### src/rtl/regbank_arb_pkg.sv
// Shared types for the register-bank port arbiter: widths, write-queue entry and bank grant kinds.
package regbank_arb_pkg;

    localparam int REG_W = 16;
    localparam int IDX_W = 4;

    typedef struct packed {
        logic [IDX_W-1:0] idx;
        logic [REG_W-1:0] data;
    } wq_entry_t;

    typedef enum logic [1:0] {
        G_IDLE,
        G_READ,
        G_WRITE
    } grant_e;

endpackage

### src/rtl/regbank_write_queue.sv
// Write-back queue: two enqueues and one dequeue per cycle, plus per-operand lookups that
// report whether any queued entry targets a register and the data of the youngest such entry.
module regbank_write_queue
    import regbank_arb_pkg::*;
#(
    parameter int DEPTH = 4
) (
    input  logic                         clk,
    input  logic                         rst,
    input  logic                         push0,
    input  logic [IDX_W-1:0]             push0_idx,
    input  logic [REG_W-1:0]             push0_data,
    input  logic                         push1,
    input  logic [IDX_W-1:0]             push1_idx,
    input  logic [REG_W-1:0]             push1_data,
    input  logic                         pop,
    output logic [IDX_W-1:0]             head_idx,
    output logic [REG_W-1:0]             head_data,
    output logic [$clog2(DEPTH):0]       count,
    input  logic                         look_a_en,
    input  logic [IDX_W-1:0]             look_a_idx,
    input  logic [IDX_W-1:0]             look_b_idx,
    output logic                         match_a,
    output logic                         match_b,
    output logic [REG_W-1:0]             match_data_a,
    output logic [REG_W-1:0]             match_data_b
);

    localparam int PTR_W = $clog2(DEPTH);
    localparam int CNT_W = PTR_W + 1;

    wq_entry_t        mem_q [DEPTH];
    wq_entry_t        slot;
    logic [PTR_W-1:0] wr_ptr_q, wr_ptr_d;
    logic [PTR_W-1:0] rd_ptr_q, rd_ptr_d;
    logic [CNT_W-1:0] count_q, count_d;

    // Pointers wrap naturally because DEPTH is a power of two.
    always_comb begin
        wr_ptr_d = wr_ptr_q + PTR_W'(push0) + PTR_W'(push1);
        rd_ptr_d = rd_ptr_q + PTR_W'(pop);
        count_d  = count_q + CNT_W'(push0) + CNT_W'(push1) - CNT_W'(pop);
    end

    // NOTE: non-blocking assignments so every flop samples pre-edge values, independent of block order.
    always_ff @(posedge clk or posedge rst) begin
        if (rst) begin
            wr_ptr_q <= '0;
            rd_ptr_q <= '0;
            count_q  <= '0;
        end else begin
            wr_ptr_q <= wr_ptr_d;
            rd_ptr_q <= rd_ptr_d;
            count_q  <= count_d;
        end
    end

    // NOTE: storage is deliberately not reset; pointers and count alone define which slots are live.
    always_ff @(posedge clk) begin
        if (push0) mem_q[wr_ptr_q] <= '{idx: push0_idx, data: push0_data};
        if (push1) mem_q[wr_ptr_q + PTR_W'(push0)] <= '{idx: push1_idx, data: push1_data};
    end

    assign head_idx  = mem_q[rd_ptr_q].idx;
    assign head_data = mem_q[rd_ptr_q].data;
    assign count     = count_q;

    // NOTE: every output gets a default first so no path through this block infers a latch.
    always_comb begin
        match_a      = 1'b0;
        match_b      = 1'b0;
        match_data_a = '0;
        match_data_b = '0;
        slot         = '0;
        // Walk oldest to youngest so the last hit is the youngest matching entry.
        for (int k = 0; k < DEPTH; k++) begin
            if (CNT_W'(k) < count_q) begin
                slot = mem_q[rd_ptr_q + PTR_W'(k)];
                if (look_a_en && slot.idx == look_a_idx) begin
                    match_a      = 1'b1;
                    match_data_a = slot.data;
                end
                if (slot.idx == look_b_idx) begin
                    match_b      = 1'b1;
                    match_data_b = slot.data;
                end
            end
        end
    end

endmodule

### src/rtl/regbank_port_arbiter.sv
// Arbitrates the single-port register bank between operand reads and queued write-backs.
// Optional macro REGBANK_FORWARD_EN lets hazarding reads issue and take queued data instead of draining.
module regbank_port_arbiter
    import regbank_arb_pkg::*;
#(
    parameter int WQ_DEPTH       = 4,
    parameter int MAX_READ_BURST = 3
) (
    input  logic        clk,
    input  logic        rst,
    input  logic        rd_req,
    output logic        rd_ready,
    input  logic [3:0]  rd_regA,
    input  logic [3:0]  rd_regB,
    input  logic        rd_imm_flag,
    input  logic [15:0] rd_imm,
    output logic        rd_valid,
    output logic [15:0] rd_dataA,
    output logic [15:0] rd_dataB,
    input  logic        wb0_valid,
    output logic        wb0_ready,
    input  logic [3:0]  wb0_reg,
    input  logic [15:0] wb0_data,
    input  logic        wb1_valid,
    output logic        wb1_ready,
    input  logic [3:0]  wb1_reg,
    input  logic [15:0] wb1_data,
    output logic [3:0]  bank_regA,
    output logic [3:0]  bank_regB,
    output logic [3:0]  bank_regC,
    output logic [15:0] bank_dado,
    output logic        bank_RW,
    output logic        bank_flagImediato,
    output logic [15:0] bank_imediato,
    input  logic [15:0] bank_saidaA,
    input  logic [15:0] bank_saidaB,
    output logic [2:0]  wq_count,
    output logic        busy
);

    localparam int CNT_W   = $clog2(WQ_DEPTH) + 1;
    localparam int BURST_W = $clog2(MAX_READ_BURST + 1);

    grant_e             grant;
    logic               read_ok;
    logic               q_empty, q_full;
    logic [CNT_W-1:0]   count, free;
    logic [IDX_W-1:0]   head_idx;
    logic [REG_W-1:0]   head_data;
    logic               match_a, match_b;
    logic [REG_W-1:0]   match_data_a, match_data_b;
    logic               push0, push1;
    logic [BURST_W-1:0] burst_q, burst_d;
    logic               rd_valid_q, rd_valid_d;

    regbank_write_queue #(.DEPTH(WQ_DEPTH)) u_wq (
        .clk          (clk),
        .rst          (rst),
        .push0        (push0),
        .push0_idx    (wb0_reg),
        .push0_data   (wb0_data),
        .push1        (push1),
        .push1_idx    (wb1_reg),
        .push1_data   (wb1_data),
        .pop          (grant == G_WRITE),
        .head_idx     (head_idx),
        .head_data    (head_data),
        .count        (count),
        .look_a_en    (!rd_imm_flag),
        .look_a_idx   (rd_regA),
        .look_b_idx   (rd_regB),
        .match_a      (match_a),
        .match_b      (match_b),
        .match_data_a (match_data_a),
        .match_data_b (match_data_b)
    );

    assign q_empty = (count == '0);
    assign q_full  = (count == CNT_W'(WQ_DEPTH));

`ifdef REGBANK_FORWARD_EN
    assign read_ok = 1'b1;
`else
    assign read_ok = !(match_a || match_b);
`endif

    // A pending hazard always implies a non-empty queue, so draining and background writes share one branch.
    always_comb begin
        grant = G_IDLE;
        if (rst)
            grant = G_IDLE;
        else if (q_full)
            grant = G_WRITE;
        else if (rd_req && !q_empty && burst_q == BURST_W'(MAX_READ_BURST))
            grant = G_WRITE;
        else if (rd_req && read_ok)
            grant = G_READ;
        else if (!q_empty)
            grant = G_WRITE;
    end

    // Free slots count the dequeue happening this cycle, so a full queue still takes one write.
    assign free      = CNT_W'(WQ_DEPTH) - count + CNT_W'(grant == G_WRITE);
    assign wb0_ready = !rst && (free >= CNT_W'(1));
    assign wb1_ready = !rst && (free >= (wb0_valid ? CNT_W'(2) : CNT_W'(1)));
    assign push0     = wb0_valid && wb0_ready;
    assign push1     = wb1_valid && wb1_ready;

    always_comb begin
        rd_ready          = (grant == G_READ);
        bank_RW           = (grant == G_WRITE);
        bank_regA         = '0;
        bank_regB         = '0;
        bank_flagImediato = 1'b0;
        bank_imediato     = '0;
        bank_regC         = '0;
        bank_dado         = '0;
        if (grant == G_READ) begin
            bank_regA         = rd_regA;
            bank_regB         = rd_regB;
            bank_flagImediato = rd_imm_flag;
            bank_imediato     = rd_imm;
        end
        if (grant == G_WRITE) begin
            bank_regC = head_idx;
            bank_dado = head_data;
        end
    end

    // Reads only count toward the burst limit while writes are waiting behind them.
    always_comb begin
        burst_d    = burst_q;
        rd_valid_d = (grant == G_READ);
        if (grant == G_WRITE)
            burst_d = '0;
        else if (grant == G_READ)
            burst_d = q_empty ? '0 : burst_q + BURST_W'(1);
    end

`ifdef REGBANK_FORWARD_EN
    logic             fwd_a_q, fwd_a_d, fwd_b_q, fwd_b_d;
    logic [REG_W-1:0] fwd_data_a_q, fwd_data_a_d, fwd_data_b_q, fwd_data_b_d;

    always_comb begin
        fwd_a_d      = (grant == G_READ) && match_a;
        fwd_b_d      = (grant == G_READ) && match_b;
        fwd_data_a_d = match_data_a;
        fwd_data_b_d = match_data_b;
    end

    always_ff @(posedge clk or posedge rst) begin
        if (rst) begin
            fwd_a_q      <= 1'b0;
            fwd_b_q      <= 1'b0;
            fwd_data_a_q <= '0;
            fwd_data_b_q <= '0;
        end else begin
            fwd_a_q      <= fwd_a_d;
            fwd_b_q      <= fwd_b_d;
            fwd_data_a_q <= fwd_data_a_d;
            fwd_data_b_q <= fwd_data_b_d;
        end
    end
`else
    logic unused_fwd_data;
    assign unused_fwd_data = ^{match_data_a, match_data_b};
`endif

    always_ff @(posedge clk or posedge rst) begin
        if (rst) begin
            burst_q    <= '0;
            rd_valid_q <= 1'b0;
        end else begin
            burst_q    <= burst_d;
            rd_valid_q <= rd_valid_d;
        end
    end

    always_comb begin
        rd_dataA = '0;
        rd_dataB = '0;
        if (rd_valid_q) begin
            rd_dataA = bank_saidaA;
            rd_dataB = bank_saidaB;
`ifdef REGBANK_FORWARD_EN
            if (fwd_a_q) rd_dataA = fwd_data_a_q;
            if (fwd_b_q) rd_dataB = fwd_data_b_q;
`endif
        end
    end

    assign rd_valid = rd_valid_q;
    assign wq_count = 3'(count);
    assign busy     = !q_empty || rd_valid_q;

endmodule

### config.mk
export PLATFORM = ihp-sg13g2
export DESIGN_NAME = regbank_port_arbiter
export DESIGN_NICKNAME = d
export VERILOG_FILES = /design/src/rtl/regbank_arb_pkg.sv /design/src/rtl/regbank_write_queue.sv /design/src/rtl/regbank_port_arbiter.sv
export SDC_FILE = /design/constraint.sdc
export NUM_CORES = 1
export LEC_CHECK = 0
export BUFFER_PORTS_ARGS = -buffer_cell sg13g2_buf_2
export CORE_MARGIN = 30
export CORE_UTILIZATION = 48
export CTS_BUF_LIST = sg13g2_buf_4 sg13g2_buf_8
export DETAILED_ROUTE_END_ITERATION = 6
export PLACE_DENSITY = 0.8
export REMOVE_ABC_BUFFERS = 1
export SKIP_LAST_GASP = 1
export SYNTH_ARGS = -nofsm -noshare
export SYNTH_HDL_FRONTEND = slang
export SYNTH_SLANG_ARGS = --single-unit
### constraint.sdc
create_clock -name clk -period 3 [get_ports clk]
set_clock_uncertainty 0.2 [all_clocks]
set_input_delay 0.15 -clock clk [delete_from_list [all_inputs] [get_ports clk]]
set_output_delay 0.15 -clock clk [all_outputs]
set_load 0.005 [all_outputs]
* Word level (Yosys, flattened, before mapping)
Memory sizes are Yosys's and may differ from the RTL's.
Index checks and enable logic that the tools add are counted.
** Cells by class
- $add $sub $neg :: 12
- $lt $le $gt $ge :: 6
- Equal/unequal tests :: 12
- Multiplexer cells :: 37
- Reductions and logical operators :: 19
** Operators with widths (number)
- $mux 16 :: 4
- $eq 4x4->1 :: 8
- $mux 1 :: 21
- $mux 2 :: 9
- $mux 4 :: 3
- $logic_and 1x1->1 :: 11
- $add 3x1->3 :: 3
- $add 2x1->2 :: 3
- $lt 1x3->1 const A :: 2
- $lt 2x3->1 const A :: 2
- $add 2x1->2 const B :: 2
- $add 2x2->2 const B :: 2
- $eq 2x2->1 const B :: 2
- $logic_not 1->1 :: 4
- $eq 3x3->1 const B :: 1
- $ge 3x1->1 const B :: 1
- $ge 3x2->1 :: 1
- $logic_not 3->1 :: 1
- $sub 3x1->3 :: 1
- $sub 3x3->3 const A :: 1
- $eq 2x1->1 const B :: 1
- $logic_or 1x1->1 :: 2
- $reduce_bool 2->1 :: 1
** Word-level totals
- Register bits :: 10
- RAM bits :: 80
- Bits of input ports :: 102
- Output and inout port bits :: 86
- Logic and storage cells :: 92
- Memories :: 1
** Memory list
- u_wq.mem_q :: words 4, bits a word 20, read ports 4, clocked after Yosys merged registers in 0, wr ports 2, line regbank_write_queue.sv:32 : wq_entry_t mem_q [DEPTH];

* Logic depth before layout (Yosys ltp)
Gate-level depths: netlist of the first run.
An unclocked memory read counts as a cell.
- Depth in word-level cells :: 26
- Depth in mapped cells :: 17
- Mapped depth without buffers :: 10

* By module
From an unflattened synthesis of the first run, not the netlist that was laid out.
** Unflattened totals
- Cell total of the unflattened synthesis :: 968
- Area, all modules :: 14877.7 um^2
** By module, submodules not included
- regbank_write_queue :: times used 1, cells an instance 843, area an instance 13589.5 um^2, sequential area each 4262.0 um^2
- regbank_port_arbiter :: times used 1, cells an instance 125, area an instance 1288.2 um^2, sequential area each 147.0 um^2

* Worst setup path after synthesis of the first run
OpenSTA, ideal clock, no wires.
- Path kind :: register to register
- From :: reg u_wq.rd_ptr_q[0]
- To :: mem u_wq.mem_q[1][19] in the netlist's numbering
- Setup time :: 0.138 ns
- Arrival :: 1.914 ns
- Data required time :: 2.662 ns
- Slack :: 0.748 ns
- Cell stages (with the launch flop) :: 16
- Buffers on the path :: 5
- Clock period less this slack :: 2.252 ns
- Cells stage by stage :: dfrbpq_1 buf_16 buf_16 mux4_1 xnor2_1 nand3_1 o21ai_1 or3_1 o21ai_1 and4_1 buf_8 nand2_2 a21o_1 buf_4 buf_8 a221oi_1
** RTL lines
- start, declared :: line regbank_write_queue.sv:35 : logic [PTR_W-1:0] rd_ptr_q, rd_ptr_d;
- start signal, assigned :: line regbank_write_queue.sv:53 : rd_ptr_q <= rd_ptr_d;
- end, declared :: line regbank_write_queue.sv:32

==> metrics, run 1 <==
share of layout cells above drive strength 1=20.96%; DRT Pass-1 Iters=5; chip width=215.7 µm; post-synthesis register bit count=90; Metal3 WL=15.90 mm; DRC=0; Bufs on Longest Clock Path=2; core area=24030 µm²; failing checks=fanout limit; Worst Setup Start Kind=register; I/O Buffers=187; Yosys top cell area share=37.88%; worst-path fanout max=8; Yosys Warn Count=1; Worst R2R Setup Slack=0.18 ns; top cells by area, synth=dfrbpq_1, mux4_1, and2_1; initial core utilization=48.45%; setup ws final=0.1756 ns; final period utilization=94.15%; Cell Count, Final, Fillers Out=1083; antenna-violating nets left=0; die area=46540 µm²; CP Data Arrival Time=2.72 ns; Final Net Count=1181; H-tree depth=4; Filler cells=1204; R2R cell count=13; worst flop-to-flop path startpoint=u_wq.rd_ptr_q[0]$_DFF_PP0_; Primary FF master, synth=dfrbpq_1; Synth-to-Final Area Change=27.74%; r2r endpoint=u_wq.mem_q[3][6]$_DFFE_PP_; Routed WL per cell=28.35 µm; DR vias=6398; largest net degree at the start of global routing=17; GP Congestion=0.6477; outcome=finished with violations; Worst setup EP type=register; clock root buffer=buf_8; Worst-path clk slew=0.03 ns; Worst Hold Endpoint=rd_valid$_DFF_PP0_; first-pass GRT wire length=45.10 mm; Total Routing Usage GR=8.518%; initial antenna violation count=0; worst hold start=rst; max cap viols=0; WL Metal4=1.077 mm; vias in the first global route=6369; Clock Latency Late Sink=0.23 ns; # IOs=188; count leader, synth=dfrbpq_1; CTS tree=built; pwr/cell area=449.4 nW/µm²; dpl cells=1012; n_diodes=0; wire length on Metal2=13.73 mm; Iter 0 DRT Violations=384; CTS Buf Count=17; Via density=5.908; Peak VDD IR=7.510 mV; Unique masters post-synth=34; Post-Place Worst Slack=0.1507 ns; worst hold path stage count=2; top cells by count, synth=dfrbpq_1, inv_1, nor2_1; max-slew violations=0; Hold Vio Cnt, Final=0; min cycle time layout=2.824 ns; register area share after synthesis=37.88%; Max Freq=354.1 MHz; area leader, netlist=dfrbpq_1; critical path class=reg -> reg; Site Rows=41; total chip power=6.683 mW; max_slew headroom=79.62%; RSZ-0062 raised after global routing=no; Static Leak=677.4 nW; final setup fails=0; Mapped Area=11640 µm²; HP Class=in -> reg; required time of the critical path=2.89 ns; tap cells=0; Worst-Margin Slew=0.5110 ns; die height=215.7 µm; clk sink count=90; hpwl dp=25.13 mm; final core occ=61.89%; synthesized instance count=742; Syn Area/Cell=15.69 µm²; setup_tns=0 ns; Total Wirelength=30.70 mm; total gr overflow=0; pins over their fanout limit=1
registers in the layout (all words and copies together), names as in the netlist:
signal	cells
burst_q	2
rd_valid	1
u_wq.count	3
u_wq.mem_q	80
u_wq.rd_ptr_q	2
u_wq.wr_ptr_q	2
routing by layer:
layer / global-route usage [%] / part of all wire [%] / vias up
Metal5: 0 / 0 / -
Metal2: 19.12 / 45 / 2971
Metal3: 15.24 / 52 / 195
Metal4: 0.07655 / 3.5 / 0
Metal1: - / - / 3232
through the flow:
step	cell area (µm²)	hold WS (ns)
final	14870	0.02746
after CTS	14790	0.01240
after global routing	14870	0.02691
after detailed placement	13700	0.09134
after floorplan	11430	0.06474
after global placement	13700	0.08891
cell usage in the layout (no fill, tap or decap), types with 18 or more instances in the layout:
master	count
inv_1	93
and2_1	65
nand2_1	27
a221oi_1	39
dfrbpq_1	90
dlygate4sd3_1	40
a21o_1	28
tiehi	80
buf_1	63
xnor2_1	36
buf_8	18
a22oi_1	24
nand3_1	34
o21ai_1	53
buf_2	204
nor2_1	73
nor2b_1	19
mux4_1	32
area by class of cell:
class / count / area, µm² / area share [%]
clock buffer: 17 / 401.0 / 2.696
timing repair buffer: 309 / 2999 / 20.17
sequential: 90 / 4409 / 29.65
inverter: 87 / 473.6 / 3.184
multi-input combinational: 494 / 5975 / 40.18
tie: 80 / 580.6 / 3.904
clock inverter: 6 / 32.66 / 0.2196
critical path: stages, from the launching register on:
cell and delay, ns:
dfrbpq_1 0.18, buf_2 0.16, buf_2 0.17, mux4_1 0.27
xnor2_1 0.10, nand4_1 0.06, o21ai_1 0.09, a21o_1 0.19
a22oi_1 0.15, nand4_1 0.34, buf_2 0.21, nor3_1 0.24
buf_1 0.24, a221oi_1 0.12
how the worst max path moves through the flow:
| stage | start | end | slack (ns) | cells past startpoint |
|---|---|---|---|---|
| detailed placement | u_wq.rd_ptr_q[1]$_DFF_PP0_ | u_wq.mem_q[0][19]$_DFFE_PP_ | 0.15 | 13 |
| finish | u_wq.rd_ptr_q[0]$_DFF_PP0_ | u_wq.mem_q[3][6]$_DFFE_PP_ | 0.18 | 13 |
| CTS | u_wq.rd_ptr_q[1]$_DFF_PP0_ | u_wq.mem_q[0][19]$_DFFE_PP_ | 0.14 | 13 |
| floorplan | u_wq.rd_ptr_q[0]$_DFF_PP0_ | u_wq.mem_q[3][0]$_DFFE_PP_ | -1.03 | 9 |
| global route | u_wq.rd_ptr_q[1]$_DFF_PP0_ | u_wq.mem_q[3][6]$_DFFE_PP_ | 0.01 | 12 |
| global placement | u_wq.rd_ptr_q[1]$_DFF_PP0_ | u_wq.mem_q[0][16]$_DFFE_PP_ | 0.23 | 13 |
power breakdown:
part / switching (mW) / internal [mW]
Sequential: 0.280 / 2.39
Clock: 0.302 / 0.418
Combinational: 1.61 / 1.68
Total: 2.20 / 4.49
cell families (layout without fill, tap and decap cells):
| logic type | Yosys count | count (layout) | share of synthesized area, % |
|---|---|---|---|
| AOI/OAI and AO/OA | 156 | 156 | 15.22 |
| xor gates and xnor gates | 45 | 45 | 5.611 |
| buffers and inverters | 157 | 419 | 10.77 |
| DFF | 90 | 90 | 37.88 |
| muxes | 40 | 40 | 11.72 |
| other | 1 | 80 | 0.06235 |
| and+or+nand+nor | 253 | 253 | 18.74 |
what timing repair did:
item / CTS / global route
setup buffers: 0 / 8
endpoints found under the setup margin: 0 / 27
hold endpoints to repair: 74 / 0
hold buffers: 40 / 0
gates resized for setup: 0 / 6
No activity file was read; power rests on OpenSTA's default activity.
==> inputs of run 2 (changes only) <==
==> constraint.sdc (replaced) <==
create_clock -name clk -period 2.8 [get_ports clk]
set_clock_uncertainty 0.2 [all_clocks]
set_input_delay 0.14 -clock clk [delete_from_list [all_inputs] [get_ports clk]]
set_output_delay 0.14 -clock clk [all_outputs]
set_load 0.005 [all_outputs]
==> metrics, run 2 (synthesis results as in run 1) <==
HP Class=in -> reg; setup_tns=0 ns (unchanged); Iter 0 DRT Violations=432 (+13%); die height=215.7 µm (unchanged); worst flop-to-flop path startpoint=u_wq.rd_ptr_q[0]$_DFF_PP0_; n_diodes=0 (unchanged); CTS tree=built; # IOs=188 (unchanged); Total Wirelength=31.32 mm (+2.0%); max reg flops=80 (unchanged); initial antenna violation count=0 (unchanged); CP Data Arrival Time=2.60 ns (-0.12 ns); r2r endpoint=u_wq.mem_q[1][11]$_DFFE_PP_; R2R cell count=13 (unchanged); Worst Setup Start Kind=register; most frequent cells in the layout=buf_2, inv_1, dfrbpq_1, tiehi, nor2_1; worst-path fanout max=8 (unchanged); required time of the critical path=2.69 ns (-0.20 ns); Reg power frac=39.5% (-0.4 points); Cell Count, Final, Fillers Out=1096 (+1.2%); tap cells=0 (unchanged); Synth-to-Final Area Change=29.11%; antenna-violating nets left=0 (unchanged); total gr overflow=0 (unchanged); dpl cells=1027 (+1.5%); critical path class=reg -> reg; pwr/cell area=480.5 nW/µm² (+6.9%); H-tree depth=4 (unchanged); max_slew headroom=85.49% (+5.9 points); final period utilization=96.76% (+2.6 points); vias in the first global route=6509 (+2.2%); die area=46540 µm² (unchanged); Static Leak=658.7 nW (-2.8%); Bufs on Longest Clock Path=2 (unchanged); GP Congestion=0.6490 (+0.20%); first-pass GRT wire length=45.74 mm (+1.4%); initial core utilization=48.45% (unchanged); commonest non-fill, non-tap cell in the layout=buf_2; largest net degree at the start of global routing=17 (unchanged); min cycle time layout=2.709 ns (-0.1152 ns); Internal=4.841 mW (+7.9%); WL Metal4=1.417 mm (+32%); wire length on Metal2=14.11 mm (+2.8%); Final Net Count=1194 (+1.1%); core area=24030 µm² (unchanged); share of layout cells above drive strength 1=21.62% (+0.66 points); failing checks=fanout limit; CTS Buf Count=17 (unchanged); max-slew violations=0 (unchanged); Peak VDD IR=11.72 mV (+56%); clock root buffer=buf_8; worst hold start=rst; final setup fails=0 (unchanged); Site Rows=41 (unchanged); clk sink count=90 (unchanged); Total Routing Usage GR=8.685% (+0.17 points); Worst-path clk slew=0.03 ns (about the same); chip width=215.7 µm (unchanged); max cap viols=0 (unchanged); pins over their fanout limit=1 (unchanged); Routed WL per cell=28.58 µm (+0.81%); DRC=0 (unchanged); worst hold path stage count=4 (+2); Worst Hold Endpoint=u_wq.count[1]$_DFF_PP0_; hpwl dp=25.49 mm (+1.4%); Crit-path slowest cell=mux4_1; I/O Buffers=187 (unchanged); Metal3 WL=15.79 mm (-0.66%); Hold Vio Cnt, Final=0 (unchanged); Switch Pwr=2.381 mW (+8.4%); Critical Path Max Stage Delay=0.32 ns (-0.02 ns); DRT Pass-1 Iters=5 (unchanged); Worst setup EP type=register; Max Freq=369.1 MHz (+4.3%); Worst R2R Setup Slack=0.09 ns (-0.08 ns); Worst-Margin Slew=0.3639 ns (-0.1471 ns); cell chain of the critical path=buf_1 > mux4_1 > xnor2_1 > nand3_1 > nor3_1 > or3_1 > nor4_2 > or3_2 > buf_2 > xnor2_1 > nor3_1 > buf_1 > a221oi_1; outcome=finished with violations; RSZ-0062 raised after global routing=yes; largest reg by FF count=u_wq.mem_q; DR vias=6476 (+1.2%); Comb power frac=49.7% (+0.4 points); Switching Share=32.96% (+0.097 points); Clk pwr share=10.8% (about the same); Clock Latency Late Sink=0.24 ns (about the same); Via density=5.909 (about the same)
-- run 2: power groups by stage --
stage,combinational [mW],clock [mW],sequential [mW]
final,3.59,0.778,2.86
after global placement,3.41,0,2.85
after detailed placement,3.47,0,2.87
after global routing,3.88,0.836,2.91
after floorplan,2.21,0,2.91
after CTS,3.53,0.793,2.85
-- run 2: final cells by class --
| cell class | instances | area (µm²) |
|---|---|---|
| tie | 80 | 580.6 |
| timing repair buffer | 322 | 3143 |
| clock buffer | 17 | 401.0 |
| multi-input combinational | 494 | 5989 |
| fill | 1246 | 8998 |
| clock inverter | 6 | 32.66 |
| inverter | 87 | 473.6 |
| sequential | 90 | 4411 |
-- run 2: how the worst max path moves through the flow --
stage / from / to / slack (ns) / cells after the start
2_1_floorplan: u_wq.rd_ptr_q[0]$_DFF_PP0_ / u_wq.mem_q[3][0]$_DFFE_PP_ / -1.23 / 9
3_3_place_gp: u_wq.rd_ptr_q[1]$_DFF_PP0_ / u_wq.mem_q[0][16]$_DFFE_PP_ / 0.11 / 12
3_5_place_dp: u_wq.rd_ptr_q[1]$_DFF_PP0_ / u_wq.mem_q[2][14]$_DFFE_PP_ / -0.05 / 16
4_1_cts: u_wq.rd_ptr_q[1]$_DFF_PP0_ / u_wq.mem_q[0][16]$_DFFE_PP_ / 0.03 / 12
5_1_grt: u_wq.rd_ptr_q[0]$_DFF_PP0_ / u_wq.mem_q[2][10]$_DFFE_PP_ / -0.05 / 16
6_report: u_wq.rd_ptr_q[0]$_DFF_PP0_ / u_wq.mem_q[1][11]$_DFFE_PP_ / 0.09 / 13
-- run 2: routing by layer --
metal,GRT usage (%),vias to the layer above,share of wire [%]
Metal3,15.02,220,50
Metal1,-,3279,-
Metal5,0,-,0
Metal4,0.4689,0,4.5
Metal2,19.76,2977,45
-- run 2: critical path, delay by kind of cell, from the launching register on --
kind,cells,cell delay [ns]
compound gates,1,0.12
xor+xnor,2,0.26
buf+inv,3,0.53
flops,1,0.19
mux,1,0.32
simple gates,6,0.95
-- run 2: repair_timing --
item,CTS,global route
setup endpoints to repair,5,89
pin swaps,0,4
resized for setup,2,16
setup buffers,0,7
hold buffers,40,0
hold endpoints to repair,79,0
-- run 2: stage by stage --
stage	util, %	hold WS [ns]	power, mW	setup WS, ns	cell area [µm²]
2_1_floorplan	-	0.05890	5.124	-1.226	11430
3_3_place_gp	57.59	0.08536	6.255	0.1098	13840
3_5_place_dp	57.65	0.08841	6.343	-0.05166	13850
4_1_cts	62.19	0.008015	7.176	0.02788	14940
5_1_grt	62.55	0.006514	7.618	-0.05350	15030
6_report	62.55	0.02966	7.223	0.09079	15030
==> inputs of run 3 (changes only) <==
--- a/config.mk
+++ b/config.mk
@@ -5,7 +5,7 @@
 export SDC_FILE = /design/constraint.sdc
 export NUM_CORES = 1
 export LEC_CHECK = 0
-export BUFFER_PORTS_ARGS = -buffer_cell sg13g2_buf_2
+export BUFFER_PORTS_ARGS = -buffer_cell sg13g2_buf_1
 export CORE_MARGIN = 30
 export CORE_UTILIZATION = 48
 export CTS_BUF_LIST = sg13g2_buf_4 sg13g2_buf_8
==> metrics, run 3 (synthesis results as in run 1) <==
outcome=finished with violations; failing checks=fanout limit; Site Rows=41 (unchanged); DRC=0 (unchanged); Worst-path clk slew=0.03 ns (about the same); pwr/cell area=485.3 nW/µm² (+1.0%); pins over their fanout limit=1 (unchanged); Final Net Count=1181 (-1.1%); final setup fails=0 (unchanged); Routed WL per cell=28.42 µm (-0.55%); Worst setup EP type=register; worst hold path stage count=4 (unchanged); CTS tree=built; CP Data Arrival Time=2.58 ns (-0.02 ns); Metal3 WL=15.62 mm (-1.1%); max_slew headroom=86.37% (+0.88 points); largest reg by FF count=u_wq.mem_q; HP Class=in -> reg; Max Freq=375.5 MHz (+1.7%); initial antenna violation count=0 (unchanged); I/O Buffers=187 (unchanged); CTS Buf Count=17 (unchanged); chip width=215.7 µm (unchanged); worst hold start=rst; vias in the first global route=6427 (-1.3%); antenna-violating nets left=0 (unchanged); core area=24030 µm² (unchanged); Synth-to-Final Area Change=25.45%; Critical Path Max Stage Delay=0.29 ns (-0.03 ns); Peak VDD IR=15.95 mV (+36%); worst flop-to-flop path startpoint=u_wq.rd_ptr_q[0]$_DFF_PP0_; DR vias=6405 (-1.1%); clk sink count=90 (unchanged); Worst Hold Endpoint=u_wq.count[1]$_DFF_PP0_; hpwl dp=25.19 mm (-1.2%); Worst R2R Setup Slack=0.14 ns (+0.05 ns); Filler cells=1240 (-0.48%); H-tree depth=4 (unchanged); commonest non-fill, non-tap cell in the layout=buf_1; largest net degree at the start of global routing=17 (unchanged); worst hold margin=0.08456 ns (+0.05491 ns); die height=215.7 µm (unchanged); critical path class=reg -> reg; max-slew violations=0 (unchanged); required time of the critical path=2.72 ns (+0.03 ns); dpl cells=1013 (-1.4%); die area=46540 µm² (unchanged); Hold Vio Cnt, Final=0 (unchanged); wire length on Metal2=14.02 mm (-0.64%); Final Cell Area=14600 µm² (-2.8%); max reg flops=80 (unchanged); WL Metal4=1.133 mm (-20%); GP Congestion=0.6470 (-0.31%); final period utilization=95.12% (-1.6 points); r2r endpoint=u_wq.mem_q[0][10]$_DFFE_PP_; Crit-path slowest cell=mux4_1; most frequent cells in the layout=buf_1, inv_1, dfrbpq_1, tiehi, nor2_1; Clock Latency Late Sink=0.23 ns (about the same); tap cells=0 (unchanged); RSZ-0062 raised after global routing=yes; first-pass GRT wire length=45.66 mm (-0.19%); Post-DP Area=13420 µm² (-3.1%); Iter 0 DRT Violations=441 (+2.1%); Crit path max-delay family=simple AND/OR/NAND/NOR gates; R2R cell count=14 (+1); Total Routing Usage GR=8.639% (-0.046 points); Total Wirelength=30.78 mm (-1.7%); DRT Pass-1 Iters=5 (unchanged); initial core utilization=48.45% (unchanged); worst-path fanout max=7 (-1); min cycle time layout=2.663 ns (-0.04590 ns); Cell Count, Final, Fillers Out=1083 (-1.2%); clock root buffer=buf_8; Via density=5.914 (about the same); # IOs=188 (unchanged); final core occ=60.78% (-1.8 points); Static Leak=679.0 nW (+3.1%); n_diodes=0 (unchanged); share of layout cells above drive strength 1=4.709% (-17 points); cell chain of the critical path=buf_2 > mux4_1 > xnor2_1 > nand3_1 > o21ai_1 > or3_1 > o21ai_1 > and4_2 > buf_1 > and2_1 > a22oi_1 > buf_1 > buf_2 > a21o_1; total gr overflow=0 (unchanged); CP startpoint=u_wq.rd_ptr_q[0]$_DFF_PP0_; Worst-Margin Slew=0.3418 ns (-0.02210 ns); CP Buf/Inv Count=4 (+1); Worst Setup Start Kind=register; Bufs on Longest Clock Path=2 (unchanged); setup_tns=0 ns (unchanged); max cap viols=0 (unchanged)
-- run 3: worst max-delay path by stage --
| stage | cells past startpoint | to | slack (ns) |
|---|---|---|---|
| after floorplan | 9 | u_wq.mem_q[3][0]$_DFFE_PP_ | -1.23 |
| after global placement | 14 | u_wq.mem_q[2][15]$_DFFE_PP_ | 0.18 |
| after detailed placement | 15 | u_wq.mem_q[0][6]$_DFFE_PP_ | 0.09 |
| after CTS | 15 | u_wq.mem_q[0][6]$_DFFE_PP_ | 0.08 |
| after global routing | 14 | u_wq.mem_q[0][7]$_DFFE_PP_ | -0.04 |
| final | 14 | u_wq.mem_q[0][10]$_DFFE_PP_ | 0.14 |
-- run 3: final cells by class --
class | instances | area, µm² | share of cell area, %
Timing Repair Buffer | 309 | 2716 | 18.60
Inverter | 87 | 473.6 | 3.243
Sequential cell | 90 | 4409 | 30.19
Tie cell | 80 | 580.6 | 3.976
Clock inverter | 6 | 32.66 | 0.2236
Clock buffer | 17 | 401.0 | 2.746
Multi-Input combinational cell | 494 | 5991 | 41.02
-- run 3: where the power goes --
part           switching [mW]  total, mW  internal, mW
combinational            1.72       3.44          1.73
clock                   0.332      0.781         0.449
sequential              0.304       2.86          2.56
total                    2.35       7.09          4.73
-- run 3: what timing repair did --
| action | CTS | global route |
|---|---|---|
| setup buffers | 0 | 7 |
| gates resized for setup | 0 | 16 |
| hold buffers | 40 | 0 |
| setup endpoints to repair | 0 | 97 |
| endpoints found under the hold margin | 75 | 0 |
-- run 3: worst reg2reg max path, delay by kind of cell, from the launching register on --
kind | cells | stage delay (ns)
AOI/OAI and AO/OA | 4 | 0.53
buffers and inverters | 4 | 0.55
DFF | 1 | 0.24
and+or+nand+nor | 4 | 0.61
muxes | 1 | 0.29
xor gates and xnor gates | 1 | 0.11
-- run 3: per-stage QoR --
stage	setup slack [ns]	power, mW
6_report	0.1367	7.088
4_1_cts	0.08181	7.035
2_1_floorplan	-1.226	5.124
5_1_grt	-0.04321	7.496
3_3_place_gp	0.1827	6.135
3_5_place_dp	0.09140	6.214
-- run 3: routing by layer --
metal	part of all wire, %	vias up	GRT usage [%]
Metal5	0.019	-	0
Metal4	3.7	2	0.1818
Metal3	51	225	15.14
Metal2	46	2932	19.68
Metal1	-	3246	-
